--- config.mk ---
export PLATFORM = asap7
export DESIGN_NAME = signal_table_reader
export DESIGN_NICKNAME = d
export VERILOG_FILES = /design/src/rtl/signal_table_reader.sv
export SDC_FILE = /design/constraint.sdc
export NUM_CORES = 1
export LEC_CHECK = 0
export ABC_AREA = 1
export BUFFER_PORTS_ARGS = -buffer_cell BUFx4_ASAP7_75t_R
export CELL_PAD_IN_SITES_DETAIL_PLACEMENT = 0
export CELL_PAD_IN_SITES_GLOBAL_PLACEMENT = 1
export CORE_MARGIN = 2
export CORE_UTILIZATION = 25
export CORNER = BC
export CTS_BUF_LIST = BUFx4_ASAP7_75t_R BUFx8_ASAP7_75t_R BUFx16f_ASAP7_75t_R
export CTS_CLUSTER_SIZE = 28
export DETAILED_ROUTE_END_ITERATION = 10
export PLACE_DENSITY = 0.53
export SYNTH_ARGS = -nofsm -noshare
export SYNTH_HDL_FRONTEND = slang
export SYNTH_SLANG_ARGS = --single-unit
--- constraint.sdc ---
# times in ps, capacitances in fF
create_clock -name Clk -period 240 [get_ports Clk]
set_clock_uncertainty 5 [all_clocks]
set_input_delay 24 -clock Clk [delete_from_list [all_inputs] [get_ports Clk]]
set_output_delay 24 -clock Clk [all_outputs]
set_load 2 [all_outputs]
--- src/rtl/signal_table_reader.sv ---
// Read-side master for the SignalTable sample memory: walks addresses 0..data_range-1
// circularly and turns each sample into the duty cycle of one 2^data_width-clock PWM period.
module signal_table_reader #(
  parameter int data_width = 8,
  parameter int addr_width = 7,
  parameter int data_range = 100
) (
  input  logic                  Clk,
  input  logic                  Rst,
  input  logic                  En,
  output logic [addr_width-1:0] address,
  output logic                  WR,
  input  logic [data_width-1:0] dataOut,
  output logic                  pwm_out,
  output logic                  sample_strobe,
  output logic                  table_wrap,
  output logic                  busy
);

  typedef enum logic [1:0] {IDLE, FETCH, LATCH, RUN} state_t;

  localparam logic [addr_width-1:0] LAST_IDX = addr_width'(data_range - 1);
  localparam logic [data_width-1:0] CNT_MAX  = '1;
  localparam logic [data_width-1:0] PREFETCH = data_width'(2);

  state_t                state_q, state_d;
  logic [addr_width-1:0] ptr_q, ptr_d;
  logic [data_width-1:0] nxt_q, nxt_d;
  logic [data_width-1:0] duty_q, duty_d;
  logic [data_width-1:0] cnt_q, cnt_d;
  logic                  strobe_q, strobe_d;
  logic                  wrap_q, wrap_d;
  logic [addr_width-1:0] ptr_adv;

  assign ptr_adv = (ptr_q == LAST_IDX) ? '0 : ptr_q + 1'b1;

  always_comb begin
    state_d  = state_q;
    ptr_d    = ptr_q;
    nxt_d    = nxt_q;
    duty_d   = duty_q;
    cnt_d    = cnt_q;
    strobe_d = 1'b0;
    wrap_d   = 1'b0;
    unique case (state_q)
      IDLE: begin
        cnt_d  = '0;
        duty_d = '0;
        if (En) state_d = FETCH;
      end
      FETCH: state_d = LATCH;
      LATCH: begin
        // The first sample goes straight to duty; the prefetch path takes over afterwards.
        nxt_d    = dataOut;
        duty_d   = dataOut;
        cnt_d    = '0;
        ptr_d    = ptr_adv;
        strobe_d = 1'b1;
        wrap_d   = (ptr_q == LAST_IDX);
        state_d  = RUN;
      end
      RUN: begin
        cnt_d = cnt_q + 1'b1;
        if (cnt_q == PREFETCH) nxt_d = dataOut;
        if (cnt_q == CNT_MAX) begin
          if (En) begin
            duty_d   = nxt_q;
            ptr_d    = ptr_adv;
            strobe_d = 1'b1;
            wrap_d   = (ptr_q == LAST_IDX);
          end else begin
            duty_d  = '0;
            cnt_d   = '0;
            state_d = IDLE;
          end
        end
      end
      default: state_d = IDLE;
    endcase
  end

  always_ff @(posedge Clk or posedge Rst) begin
    if (Rst) begin
      state_q  <= IDLE;
      ptr_q    <= '0;
      nxt_q    <= '0;
      duty_q   <= '0;
      cnt_q    <= '0;
      strobe_q <= 1'b0;
      wrap_q   <= 1'b0;
    end else begin
      state_q  <= state_d;
      ptr_q    <= ptr_d;
      nxt_q    <= nxt_d;
      duty_q   <= duty_d;
      cnt_q    <= cnt_d;
      strobe_q <= strobe_d;
      wrap_q   <= wrap_d;
    end
  end

  assign address       = ptr_q;
  assign WR            = 1'b0;
  assign pwm_out       = (state_q == RUN) && (cnt_q < duty_q);
  assign sample_strobe = strobe_q;
  assign table_wrap    = wrap_q;
  assign busy          = (state_q != IDLE);

endmodule
--- asap7_excerpts/config.mk ---
# Some lines of asap7/config.mk
# The design's config.mk overrides what is set with ?=.
export DONT_USE_CELLS          = *x1p*_ASAP7* *xp*_ASAP7*
export DONT_USE_CELLS          += SDF* ICG*
export IO_PLACER_H             ?= M4
export IO_PLACER_V             ?= M5
export MIN_ROUTING_LAYER       ?= M2
export MIN_CLK_ROUTING_LAYER   ?= M4
export MAX_ROUTING_LAYER       ?= M7
--- asap7_excerpts/tech.lef ---
# Some lines of asap7/lef/asap7_tech_1x_201209.lef
LAYER M1
  TYPE ROUTING ;
  DIRECTION VERTICAL ;
  PITCH 0.036 ;
  WIDTH 0.018 ;
END M1
LAYER M2
  TYPE ROUTING ;
  DIRECTION HORIZONTAL ;
  WIDTH 0.018 ;
  PITCH 0.045 0.036 ;
END M2
LAYER M3
  TYPE ROUTING ;
  DIRECTION VERTICAL ;
  PITCH 0.036 ;
  WIDTH 0.018 ;
END M3
LAYER M4
  TYPE ROUTING ;
  DIRECTION HORIZONTAL ;
  PITCH 0.048 ;
  WIDTH 0.024 ;
END M4
LAYER M5
  TYPE ROUTING ;
  DIRECTION VERTICAL ;
  PITCH 0.048 ;
  WIDTH 0.024 ;
END M5
LAYER M6
  TYPE ROUTING ;
  DIRECTION HORIZONTAL ;
  PITCH 0.064 ;
  WIDTH 0.032 ;
END M6
LAYER M7
  TYPE ROUTING ;
  DIRECTION VERTICAL ;
  PITCH 0.064 ;
  WIDTH 0.032 ;
  TYPE ROUTING ;
  DIRECTION VERTICAL ;
END M7
# Some lines of asap7/lef/asap7sc7p5t_28_R_1x_220121a.lef
SITE asap7sc7p5t
  CLASS CORE ;
  SIZE 0.054 BY 0.270 ;
END asap7sc7p5t
--- asap7_excerpts/setRC.tcl ---
# Some lines of asap7/setRC.tcl
# kohm/um and fF/um, for estimates until the routed wires are extracted.
set_layer_rc -layer M2 -resistance 4.62311E-02 -capacitance 1.84542E-01
set_layer_rc -layer M3 -resistance 3.63251E-02 -capacitance 1.53955E-01
set_layer_rc -layer M4 -resistance 2.03083E-02 -capacitance 1.89434E-01
set_layer_rc -layer M5 -resistance 1.93005E-02 -capacitance 1.71593E-01
set_layer_rc -layer M6 -resistance 1.18619E-02 -capacitance 1.76146E-01
set_layer_rc -layer M7 -resistance 1.25311E-02 -capacitance 1.47030E-01
set_wire_rc -signal -resistance 3.23151E-02 -capacitance 1.73323E-01
set_wire_rc -clock -resistance 5.13971E-02 -capacitance 1.44549E-01
--- asap7_excerpts/cells.lib ---
/* An excerpt, not the whole library; the values are those that the flow read. Cells: for some kinds
   of gate, the type with the most instances after synthesis (run 1). It also covers part of the
   worst setup path after synthesis (run 1). Delay tables are given for some arcs of that path. All
   files have the units and conditions of the first. Everything else is left out. */
/* asap7/lib/NLDM/asap7sc7p5t_AO_RVT_FF_nldm_211120.lib.gz */
library (asap7sc7p5t_AO_RVT_FF_nldm_211120) {
  delay_model : table_lookup;
  capacitive_load_unit (1,ff);
  leakage_power_unit : "1pW";
  time_unit : "1ps";
  voltage_unit : "1V";
  nom_temperature : 0;
  nom_voltage : 0.77;
  operating_conditions (PVT_0P77V_0C) {
    process : 1;
    temperature : 0;
    voltage : 0.77;
  }
  cell (AOI21x1_ASAP7_75t_R) {
    area : 0.11664;
    leakage_power () {
      value : 80.7926;
    }
    pin (Y) {
      direction : output;
      function : "(!A1 * !B) + (!A2 * !B)";
    }
    pin (A1) {
      direction : input;
      capacitance : 1.23979;
    }
    pin (A2) {
      direction : input;
      capacitance : 1.08977;
    }
    pin (B) {
      direction : input;
      capacitance : 1.24162;
    }
  }
}
/* asap7/lib/NLDM/asap7sc7p5t_INVBUF_RVT_FF_nldm_220122.lib.gz */
library (asap7sc7p5t_INVBUF_RVT_FF_nldm_211120) {
  lu_table_template (delay_template_7x7_x1) {
    variable_1 : input_net_transition;
    variable_2 : total_output_net_capacitance;
  }
  cell (BUFx6f_ASAP7_75t_R) {
    area : 0.1458;
    pin (Y) {
      direction : output;
      function : "A";
      timing () {
        related_pin : "A";
        timing_sense : positive_unate;
        timing_type : combinational;
        cell_rise (delay_template_7x7_x1) {
          index_1 ("5, 10, 20, 40, 80, 160, 320");
          index_2 ("2.88, 5.76, 11.52, 23.04, 46.08, 92.16, 184.32");
          values ( \
            "11.1796, 12.8783, 15.8158, 21.211, 31.6714, 52.4367, 93.878", \
            "12.7552, 14.4453, 17.3573, 22.7503, 33.1754, 54.0266, 95.4381", \
            "15.2904, 17.0001, 19.9247, 25.3504, 35.7968, 56.5456, 97.9057", \
            "18.7636, 20.5212, 23.5191, 28.9429, 39.4394, 60.216, 101.649", \
            "23.2679, 25.1298, 28.2278, 33.6601, 44.03, 64.9119, 106.453", \
            "28.7549, 30.8306, 34.1025, 39.6278, 50.11, 70.8639, 112.367", \
            "34.8474, 37.2272, 40.9109, 46.8083, 57.3144, 77.7961, 119.399" \
          );
        }
      }
    }
    pin (A) {
      direction : input;
      capacitance : 1.33316;
    }
  }
  cell (INVx1_ASAP7_75t_R) {
    area : 0.04374;
    leakage_power () {
      value : 32.6162;
    }
    pin (Y) {
      direction : output;
      function : "!A";
    }
    pin (A) {
      direction : input;
      capacitance : 0.683716;
    }
  }
}
/* asap7/lib/NLDM/asap7sc7p5t_SIMPLE_RVT_FF_nldm_211120.lib.gz */
library (asap7sc7p5t_SIMPLE_RVT_FF_nldm_250407) {
  lu_table_template (delay_template_7x7) {
    variable_1 : input_net_transition;
    variable_2 : total_output_net_capacitance;
  }
  cell (NAND2x1_ASAP7_75t_R) {
    area : 0.08748;
    cell_leakage_power : 73.0228;
    leakage_power () {
      value : 73.0228;
    }
    pin (Y) {
      direction : output;
      function : "(!A) + (!B)";
    }
    pin (A) {
      direction : input;
      capacitance : 1.07898;
    }
    pin (B) {
      direction : input;
      capacitance : 1.08055;
    }
  }
  cell (NAND2x2_ASAP7_75t_R) {
    area : 0.1458;
    pin (Y) {
      direction : output;
      function : "(!A) + (!B)";
      timing () {
        related_pin : "B";
        timing_sense : negative_unate;
        timing_type : combinational;
        cell_rise (delay_template_7x7) {
          index_1 ("5, 10, 20, 40, 80, 160, 320");
          index_2 ("1.44, 2.88, 5.76, 11.52, 23.04, 46.08, 92.16");
          values ( \
            "6.34255, 8.44249, 12.4331, 20.1678, 35.4578, 65.9191, 126.773", \
            "7.92297, 10.0419, 14.0515, 21.8378, 37.182, 67.673, 128.519", \
            "10.1703, 12.9648, 17.418, 25.23, 40.6147, 71.1516, 132.055", \
            "13.4707, 17.103, 22.9483, 32.1045, 47.5638, 78.1597, 139.102", \
            "18.4065, 23.1983, 30.8732, 42.9056, 61.3501, 92.3147, 153.208", \
            "26.0384, 32.2279, 42.4121, 58.3301, 82.613, 119.963, 181.664", \
            "38.362, 46.5426, 59.8287, 80.7345, 113.105, 162.384, 237.035" \
          );
        }
      }
    }
    pin (A) {
      direction : input;
      capacitance : 2.09909;
    }
    pin (B) {
      direction : input;
      capacitance : 2.22176;
    }
  }
  cell (NOR2x1_ASAP7_75t_R) {
    area : 0.08748;
    cell_leakage_power : 45.8729;
    leakage_power () {
      value : 45.8729;
    }
    pin (Y) {
      direction : output;
      function : "(!A * !B)";
    }
    pin (A) {
      direction : input;
      capacitance : 1.08944;
    }
    pin (B) {
      direction : input;
      capacitance : 1.10419;
    }
  }
}
/* asap7/lib/NLDM/asap7sc7p5t_SEQ_RVT_FF_nldm_220123.lib */
library (asap7sc7p5t_SEQ_RVT_FF_nldm_220123) {
  cell (DFFASRHQNx1_ASAP7_75t_R) {
    area : 0.37908;
    leakage_power () {
      value : 190.671;
    }
    pin (QN) {
      direction : output;
      function : "IQN";
    }
    pin (CLK) {
      direction : input;
      capacitance : 0.503152;
    }
    pin (D) {
      direction : input;
      capacitance : 0.623429;
    }
    pin (RESETN) {
      direction : input;
      capacitance : 0.802909;
    }
    pin (SETN) {
      direction : input;
      capacitance : 1.16446;
    }
    ff (IQN,IQNN) {
      clear : "!SETN";
      clocked_on : "CLK";
      next_state : "!D";
      preset : "!RESETN";
    }
  }
}
The excerpt's cells in the synthesized netlist (run 1)

Instances and area:

| cell type        | number | area of all instances (µm²) |
|---|---|---|
| NAND2x1          | 38     | 3.324 |
| DFFASRHQNx1      | 35     | 13.268 |
| INVx1            | 35     | 1.531 |
| NOR2x1           | 32     | 2.799 |
| AOI21x1          | 23     | 2.683 |
| NAND2x2          | 6      | 0.875 |
| BUFx6f           | 5      | 0.729 |
| other types (22) | 86     | 9.506 |
| total            | 260    | 34.715 |

Worst setup path after synthesis (run 1), arc by arc

No wires, ideal clock.

Kind: register -> register
Launch clock arrival: 0.0 ps

Arcs:

| cell type   | timing arc | edge in and out | input slew (ps) | output load (fF) | cell delay (ps) | arrival at the output (ps) |
|---|---|---|---|---|---|---|
| DFFASRHQNx1 | CLK -> QN  | rise -> rise    | 0.0             | 5.33             | 53.0            | 53.0 |
| INVx3       | A -> Y     | rise -> fall    | 41.4            | 7.92             | 17.6            | 70.6 |
| NAND2x2     | B -> Y     | fall -> rise    | 22.1            | 11.74            | 26.2            | 96.8 |
| INVx3       | A -> Y     | rise -> fall    | 40.7            | 1.93             | 8.5             | 105.4 |
| AOI21x1     | B -> Y     | fall -> rise    | 11.1            | 5.51             | 21.8            | 127.2 |
| BUFx6f      | A -> Y     | rise -> rise    | 37.1            | 15.76            | 25.0            | 152.1 |
| NAND2x2     | B -> Y     | rise -> fall    | 19.9            | 1.38             | 7.5             | 159.7 |
| OAI21x1     | B -> Y     | fall -> rise    | 9.8             | 0.62             | 5.6             | 165.2 |

Arrival: 165.2 ps
Data required time: 219.8 ps
Setup slack: 54.6 ps

==> results of run 1 <==
tightest hold or removal path: cells and delay by family:
kind / cells / cell delay, ps
AOI/OAI and AO/OA: 1 / 6
buffers and inverters: 2 / 28
and+or+nand+nor: 1 / 6
sequential cells by signal (all words and copies together) (netlist names):
name and cells:
cnt_q 8, nxt_q 8, state_q 2, sample_strobe 1
table_wrap 1, duty_q 8, address 7
through the flow:
step	utilization	cell area, µm²
finish	0.309	42.0
global route	0.309	42.0
CTS	0.308	41.9
detailed placement	0.298	40.5
global placement	0.298	40.5
floorplan	-	36.2
final timing paths:
check | depth (start not counted) | slack [ps] | endpoint | startpoint
min in group asynchronous | 3 | 8 | duty_q[2] | Rst
min reg2reg | 1 | 36 | address[6] | address[6]
min | 4 | 4 | nxt_q[3] | dataOut[3]
max reg2reg | 6 | 33 | nxt_q[5] | state_q[1]
max in group asynchronous | 3 | 202 | cnt_q[1] | Rst
max | 7 | 13 | pwm_out | cnt_q[7]
final cells by class:
class                   count  area, µm²  area share
repair buffers             40       3.75      0.0891
inverters                  38       1.74      0.0413
multi-input cells         175       18.5       0.439
flip-flops and latches     35       13.3       0.316
clock buffers               6      0.685      0.0163
tie cells                  36       1.57      0.0374
clock inverters             1     0.0583     0.00139
well taps                  86       2.51      0.0596
layer usage:
layer  global-route usage  vias up
M4                 0.0114       22
M7                      0        -
M1                      -      915
M5                 0.0130        0
M3                 0.0689       73
M6                      0        0
M2                 0.0777     1236
report_power, final:
group | leakage, nW | switching (mW) | internal (mW)
logic | 18.5 | 0.0259 | 0.0215
clock network | 0.565 | 0.0736 | 0.0699
registers | 3.98 | 0.00477 | 0.160
total | 23.1 | 0.104 | 0.252
cells by family (layout without fill, tap and decap cells):
kind of cell             Yosys count  after routing
AND/OR/NAND/NOR                  100            100
AO/OA/AOI/OAI                     60             60
buffers and inverters             48             85
flip-flops                        35             35
XOR/XNOR                          13             13
adder cells (fa/ha/maj)            2              2
other                              2             36
layout by cell type, fill, tap and decap left out:
master and instances:
TIEHIx1 35, INVx2 2, OA21x2 1, OAI22x1 2, XOR2x2 7, DFFASRHQNx1 35, BUFx6f 1, NAND2x1 38
AND4x1 2, AND2x2 5, AND2x4 1, INVx3 2, OR5x1 1, AND3x1 7, NOR2x1 32, XNOR2x2 6
NOR2x2 5, BUFx2 8, AOI21x1 23, MAJx2 2, NOR3x1 1, INVx1 35, AO21x1 22, BUFx8 1
BUFx4 26, TIELOx1 1, BUFx3 10, NAND2x2 6, OAI21x1 12, NAND3x1 2
timing repair:
item	4_1_cts	5_1_grt
setup buffers	0	2
hold endpoints to repair	8	0
hold buffers	8	0
endpoints found under the setup margin	0	1
==> reports/results.ini, run 1 <==
[status]
status=finished, final reports clean

[critical_path]
path_cells=BUFx3, XOR2x2, NOR2x1, NAND2x1, NAND2x1, AOI21x1, BUFx4
critPathArrivalTime_ps=198
cp_common_cell=NAND2x1
path_max_fanout=6
critPathLaunchType=flip-flop
crit_buf_inv=2
crit_type=reg2out
crit_slowest_cell=DFFASRHQNx1
path_delay_family=flip-flops
required_ps=211
worstSetupEndpointType=output port
slowest_delay_ps=48

[yosys]
synth_comb_area_leader=simple AND/OR/NAND/NOR gates
synth-main-ff-cell=DFFASRHQNx1
async_flop_share=1.00
postSynthCellCount=260
synth.distinct_cells=29
syn-cell-area_um2=34.7
yosysMostFrequentCell=NAND2x1
synthSimpleGateAreaFrac=0.280
ys_top_cells_by_area=DFFASRHQNx1 (38%), NAND2x1 (9.6%), NOR2x1 (8.1%), AOI21x1 (7.7%), AO21x1 (5.5%)
synthAdderAreaFrac=0.00756
yosys-top-cells-count=NAND2x1 (38), DFFASRHQNx1 (35), INVx1 (35)
ys_seq_area_frac=0.382
ys_ff_latch=35
synth_xor_area_frac=0.0601
synth_area_per_cell_um2=0.134
yosys.area.top_type_share=0.382
synth-compound-area-share=0.184
yosysWarnings=1
yosysTopAreaCell=DFFASRHQNx1

[sta]
period_share=0.946
layout_setup_ws_ps=13.0
timing.hold.ws_ps=3.68
slew_viol_final=0
setup_viol=0
tightest_slew_ps=82.0
fin_crit_ps=227
hold_viol=0
max_freq_ghz=4.41
rsz0062_at_grt=false
slew_headroom=0.744
setup_tns_ps=0

[clock_tree]
cts_buffers=5
cts.sinks=35
cts_resized=0
cts_tree=done
cts-root-buf=BUFx4
clock_path_buffers=2
cts-htree-levels=2
clk_pin_slew_ps=16
insertion_delay_ps=41

[final_layout]
finalNetCount=342
areaGrowthSynthToFinish_pct=21.1
fillers=681
n_antenna_cell=0
drive_above_1_share=0.251
final_cells=417

[power]
power.density_nw_per_um2=8470
leakagePower_nw=23.1
power_mw=0.356
peakVddDrop_mv=2.78

[die]
dieHeight_um=15.8
rows=43
ioPinCount=23
core_um2=136
die_w_um=15.8
initial_core_util=0.255
dieArea_um2=249

[drt]
vias=2246
ant_nets=0
post_drt_wl_per_cell_um=1.63
wl_m4_um=35
route.m3.wl_um=333
drt_iter0_drc=43
highest-signal-layer=M5
drc_errors=0
drtPass1Iterations=3
wl_um=680
wl_m2_um=286
via_per_inst=5.39

[flow_run]
max_cap_viol_count=0

[placement]
portBuffers=21
gp_congestion=0.527
dp_hpwl_um=520
place_inst=400
place_ws_ps=34.5

[global_route]
grt_pass1_vias=2168
grt_usage=0.0350
overflow=0
grt_pass1_wl_mm=1.10
grt_max_degree=36

[hold_path]
min_path_type=in2reg

(Power assumes the default switching activity.)
==> run 2, diff against run 1 <==
--- a/config.mk
+++ b/config.mk
@@ -15,7 +15,7 @@
 export CTS_BUF_LIST = BUFx4_ASAP7_75t_R BUFx8_ASAP7_75t_R BUFx16f_ASAP7_75t_R
 export CTS_CLUSTER_SIZE = 28
 export DETAILED_ROUTE_END_ITERATION = 10
-export PLACE_DENSITY = 0.53
+export PLACE_DENSITY_LB_ADDON = 0.1
 export SYNTH_ARGS = -nofsm -noshare
 export SYNTH_HDL_FRONTEND = slang
 export SYNTH_SLANG_ARGS = --single-unit
==> run 2 against run 1 <==
  * Highest routed layer unchanged
  * Total power rose by 8.5%
  * Combinational power barely moved
  * Critical path type unchanged
  * Global-route usage rose by 0.27 points
  * First-iteration DRC count fell by 7.0%
  * Flip-flop and latch count did not move
==> reports/results.ini, run 2 (synthesis results as in run 1) <==
[drt]
drtPass1Iterations=3  ; unchanged
wl_um=721  ; +6.0%
wl_m2_um=307  ; +7.3%
wl_m4_um=34  ; -2.9%
highest-signal-layer=M5
drc_errors=0  ; unchanged
vias=2296  ; +2.2%
post_drt_wl_per_cell_um=1.72  ; +5.5%
drt_iter0_drc=40  ; -7.0%
route.m3.wl_um=351  ; +5.4%
via_per_inst=5.48  ; +1.7%
ant_nets=0  ; unchanged

[critical_path]
crit_slowest_cell=DFFASRHQNx1
crit_type=reg2out
path_cells=INVx1, NOR2x1, AOI21x1, NAND2x1, NAND2x1, AOI21x1, BUFx4
slowest_delay_ps=57  ; +9 ps
required_ps=211  ; about the same
path_delay_family=flip-flops
crit_buf_inv=2  ; unchanged
worstSetupEndpointType=output port
critPathLaunchType=flip-flop
path_max_fanout=5  ; -1
critPathArrivalTime_ps=199  ; about the same

[die]
rows=43  ; unchanged
initial_core_util=0.255  ; unchanged
dieHeight_um=15.8  ; unchanged
die_w_um=15.8  ; unchanged
core_um2=136  ; unchanged
dieArea_um2=249  ; unchanged
ioPinCount=23  ; unchanged

[final_layout]
reg.largest.list=cnt_q x8, duty_q x8, nxt_q x8
areaGrowthSynthToFinish_pct=21.8
final_cells=419  ; +0.48%
design_area_um2=42.3  ; +0.59%
drive_above_1_share=0.255  ; +0.00450
n_antenna_cell=0  ; unchanged
fillers=690  ; +1.3%
post-route-util=0.311  ; +0.00182
layout_common_cells=NAND2x1 (38), INVx1 (35), DFFASRHQNx1 (35), TIEHIx1 (35), NOR2x1 (32)
layout_commonest_cell=NAND2x1
finalNetCount=343  ; +0.29%

[sta]
slew_viol_final=0  ; unchanged
max_freq_ghz=4.40  ; -0.23%
setup_viol=0  ; unchanged
slew_headroom=0.724  ; -0.0199
fin_crit_ps=228  ; +0.516 ps
setup_tns_ps=0  ; unchanged
rsz0062_at_grt=false
tightest_slew_ps=88.3  ; +6.37 ps
period_share=0.948  ; +0.00215
hold_viol=0  ; unchanged

[placement]
place_inst=401  ; +0.25%
dpl_cell_area_um2=40.6  ; about the same
dp_hpwl_um=544  ; +4.7%
gp_congestion=0.520  ; -1.3%
portBuffers=21  ; unchanged

[clock_tree]
clock_path_buffers=2  ; unchanged
cts-root-buf=BUFx4
insertion_delay_ps=42  ; about the same
cts-htree-levels=2  ; unchanged
cts_buffers=5  ; unchanged
cts_tree=done
clk_pin_slew_ps=16  ; about the same
cts.sinks=35  ; unchanged

[status]
status=finished, final reports clean

[global_route]
grt_usage=0.0378  ; +0.00274
grt_pass1_wl_mm=1.17  ; +6.0%
grt_pass1_vias=2171  ; +0.14%
grt_max_degree=36  ; unchanged
overflow=0  ; unchanged

[power]
power.density_nw_per_um2=9130  ; +7.8%
leakagePower_nw=23.3  ; +0.85%
peakVddDrop_mv=3.07  ; +10%

[hold_path]
min_path_type=in2reg

[flow_run]
max_cap_viol_count=0  ; unchanged

==> run 2: changes by cell type in the layout (fill, tap and decap cells not counted), sizes merged <==
cell,delta
BUF,+3
INV,-1
==> run 2: power by group <==
part | switching, mW | internal [mW]
combinational | 0.0261 | 0.0215
clock | 0.0766 | 0.0969
sequential | 0.00476 | 0.160
total | 0.107 | 0.279
==> run 2: layer usage <==
layer  GRT usage  up-vias
M2        0.0831     1299
M6             0        0
M1             -      918
M4        0.0117       17
M5        0.0143        0
M3        0.0750       62
M7             0        -
==> run 2: final cells by class <==
class | count | area (µm²) | share of cell area
Clock buffer | 8 | 0.962 | 0.0228
Inverter | 38 | 1.74 | 0.0410
Multi-Input combinational cell | 175 | 18.5 | 0.437
Sequential cell | 35 | 13.3 | 0.314
Tap cell | 86 | 2.51 | 0.0593
Tie cell | 36 | 1.57 | 0.0372
Timing Repair Buffer | 41 | 3.78 | 0.0893
==> run 2: final timing paths <==
check | startpoint | to | slack [ps] | depth (start not counted)
worst max-delay path | cnt_q[5] | pwm_out | 12 | 7
worst min-delay path | En | state_q[1] | 4 | 3
worst max register to register | cnt_q[3] | address[5] | 35 | 7
worst min register to register | address[6] | address[6] | 35 | 1
max in group asynchronous | Rst | cnt_q[5] | 200 | 3
min in group asynchronous | Rst | nxt_q[5] | 8 | 3
==> run 2: what timing repair did <==
item | in CTS | in global routing
hold buffers | 8 | 0
endpoints found under the hold margin | 8 | 0
endpoints found under the setup margin | 0 | 1
gates resized for setup | 0 | 0
setup buffers | 0 | 2
==> run 2: metrics by stage <==
step | hold WS [ps] | power (mW) | worst slack [ps]
finish | 4.05 | 0.386 | 12.5
global route | 2.35 | 0.402 | 1.64
CTS | 1.99 | 0.392 | 5.76
detailed placement | 35.5 | 0.214 | 34.9
global placement | 34.7 | 0.215 | 33.7
floorplan | 18.5 | 0.203 | 54.6
==> run 2: worst min-delay path: stages <==
cell	delay [ps]
BUFx4	17
NAND2x1	14
NAND2x1	7
==> run 3, diff against run 2 <==
--- a/config.mk
+++ b/config.mk
@@ -9,13 +9,14 @@
 export BUFFER_PORTS_ARGS = -buffer_cell BUFx4_ASAP7_75t_R
 export CELL_PAD_IN_SITES_DETAIL_PLACEMENT = 0
 export CELL_PAD_IN_SITES_GLOBAL_PLACEMENT = 1
+export CORE_ASPECT_RATIO = 1.75
 export CORE_MARGIN = 2
 export CORE_UTILIZATION = 25
 export CORNER = BC
 export CTS_BUF_LIST = BUFx4_ASAP7_75t_R BUFx8_ASAP7_75t_R BUFx16f_ASAP7_75t_R
 export CTS_CLUSTER_SIZE = 28
 export DETAILED_ROUTE_END_ITERATION = 10
-export PLACE_DENSITY_LB_ADDON = 0.1
+export PLACE_DENSITY = 0.48
 export SYNTH_ARGS = -nofsm -noshare
 export SYNTH_HDL_FRONTEND = slang
 export SYNTH_SLANG_ARGS = --single-unit
==> run 3 against run 2 <==
  * Sequential share of layout area shrank 0.50 points
  * Sequential power is essentially flat
  * Highest routed layer unchanged
  * Global-route usage shrank 0.17 points
  * Worst setup slack lost 1.3 ps
  * Final area grew 1.6%
  * Cell count grew 6.7%
==> reports/results.ini, run 3 (synthesis results as in run 1) <==
[drt]
vias=2265  ; -1.4%
ant_nets=0  ; unchanged
drt_iter0_drc=47  ; +18%
drtPass1Iterations=2  ; -1
drc_errors=0  ; unchanged
wl_um=722  ; +0.14%
via_per_inst=5.07  ; -7.5%
post_drt_wl_per_cell_um=1.62  ; -6.1%

[sta]
setup_viol=0  ; unchanged
period_share=0.954  ; +0.00559
max_freq_ghz=4.37  ; -0.59%
slew_headroom=0.710  ; -0.0135
hold_viol=0  ; unchanged
slew_viol_final=0  ; unchanged
layout_setup_ws_ps=11.1  ; -1.34 ps
rsz0062_at_grt=false
tightest_slew_ps=92.7  ; +4.32 ps
fin_crit_ps=229  ; +1.34 ps
setup_tns_ps=0  ; unchanged

[die]
initial_core_util=0.256  ; +0.00110
dieArea_um2=253  ; +1.5%
die_w_um=12.9  ; -18%
dieHeight_um=19.6  ; +24%
core_um2=135  ; -0.43%
ioPinCount=23  ; unchanged
rows=57  ; +33%

[global_route]
grt_max_degree=36  ; unchanged
grt_pass1_wl_mm=1.14  ; -1.8%
grt_pass1_vias=2182  ; +0.51%
overflow=0  ; unchanged
grt_usage=0.0361  ; -0.00168

[final_layout]
areaGrowthSynthToFinish_pct=23.8
fillers=666  ; -3.5%
layout_commonest_cell=NAND2x1
n_antenna_cell=0  ; unchanged
layout_common_cells=NAND2x1 (38), INVx1 (35), DFFASRHQNx1 (35), TIEHIx1 (35), NOR2x1 (32)
final_cells=447  ; +6.7%
drive_above_1_share=0.255  ; unchanged
finalNetCount=343  ; unchanged
reg.largest.list=cnt_q x8, duty_q x8, nxt_q x8

[power]
leakagePower_nw=23.3  ; about the same
power.density_nw_per_um2=8400  ; -8.1%
peakVddDrop_mv=1.99  ; -35%

[critical_path]
worstSetupEndpointType=output port
ff2ff_path_depth=7  ; unchanged
critPathLaunchType=flip-flop
crit_slowest_cell=DFFASRHQNx1
crit_type=reg2out
critPathArrivalTime_ps=200  ; about the same
required_ps=211  ; about the same
path_max_fanout=5  ; unchanged
path_cells=INVx1, NOR2x1, AOI21x1, NAND2x1, NAND2x1, AOI21x1, BUFx4
slowest_delay_ps=55  ; about the same

[clock_tree]
clock_path_buffers=2  ; unchanged
cts.sinks=35  ; unchanged
cts-htree-levels=2  ; unchanged
cts-root-buf=BUFx4
cts_tree=done
insertion_delay_ps=42  ; about the same
cts_buffers=5  ; unchanged
cts_setup_buffers=0  ; unchanged
clk_pin_slew_ps=18  ; +2 ps

[status]
status=finished, final reports clean

[placement]
place_ws_ps=36.9  ; +1.98 ps
dp_hpwl_um=567  ; +4.2%
portBuffers=21  ; unchanged
gp_congestion=0.550  ; +5.8%
place_inst=431  ; +7.5%

[flow_run]
max_cap_viol_count=0  ; unchanged

[hold_path]
min_path_type=in2async

==> run 3: path summary, 6_finish.rpt <==
kind | start | to | slack, ps
hold reg to reg | address[6] | address[6] | 35
min in group Clk | En | state_q[1] | 4
setup / recovery | cnt_q[5] | pwm_out | 11
hold / removal | Rst | cnt_q[3] | 4
max in group asynchronous | Rst | nxt_q[5] | 197
setup reg to reg | state_q[1] | address[4] | 37
==> run 3: power breakdown <==
| group | internal [mW] | switching (mW) |
|---|---|---|
| combinational | 0.0215 | 0.0259 |
| clock | 0.0708 | 0.0774 |
| sequential | 0.160 | 0.00484 |
==> run 3: through the flow <==
step / power [mW] / util / hold slack, ps / area [µm²]
2_1_floorplan: 0.203 / - / 18.5 / 36.2
3_3_place_gp: 0.215 / 0.307 / 34.7 / 41.6
3_5_place_dp: 0.215 / 0.307 / 34.4 / 41.6
4_1_cts: 0.366 / 0.317 / 2.56 / 43.0
5_1_grt: 0.376 / 0.317 / 2.87 / 43.0
6_report: 0.361 / 0.317 / 3.78 / 43.0
==> run 3: final cells by class <==
type / count / area, µm² / share of cell area
Multi-Input combinational cell: 175 / 18.5 / 0.430
Inverter: 38 / 1.74 / 0.0404
Sequential cell: 35 / 13.3 / 0.309
Tie cell: 36 / 1.57 / 0.0366
Clock buffer: 7 / 0.714 / 0.0166
Timing Repair Buffer: 41 / 3.83 / 0.0892
Clock inverter: 1 / 0.0583 / 0.00136
Tap cell: 114 / 3.32 / 0.0773
==> run 3: what timing repair did <==
item,CTS,global route
gates resized for setup,0,0
endpoints found under the hold margin,8,0
hold buffers,8,0
==> run 3: routing by layer <==
| layer | wire [µm] | track usage | up-vias |
|---|---|---|---|
| M6 | 0 | 0 | 0 |
| M2 | 267 | 0.0705 | 1275 |
| M3 | 400 | 0.0799 | 54 |
| M5 | 24 | 0.0136 | 0 |
| M7 | 0 | 0 | - |
| M4 | 30 | 0.00978 | 18 |
| M1 | - | - | 918 |
==> run 3: worst max-delay path, delay by kind of cell (launching register included) <==
kind | cells | cell delay (ps)
flops | 1 | 55
compound gates | 2 | 20
buf+inv | 2 | 47
simple gates | 3 | 34
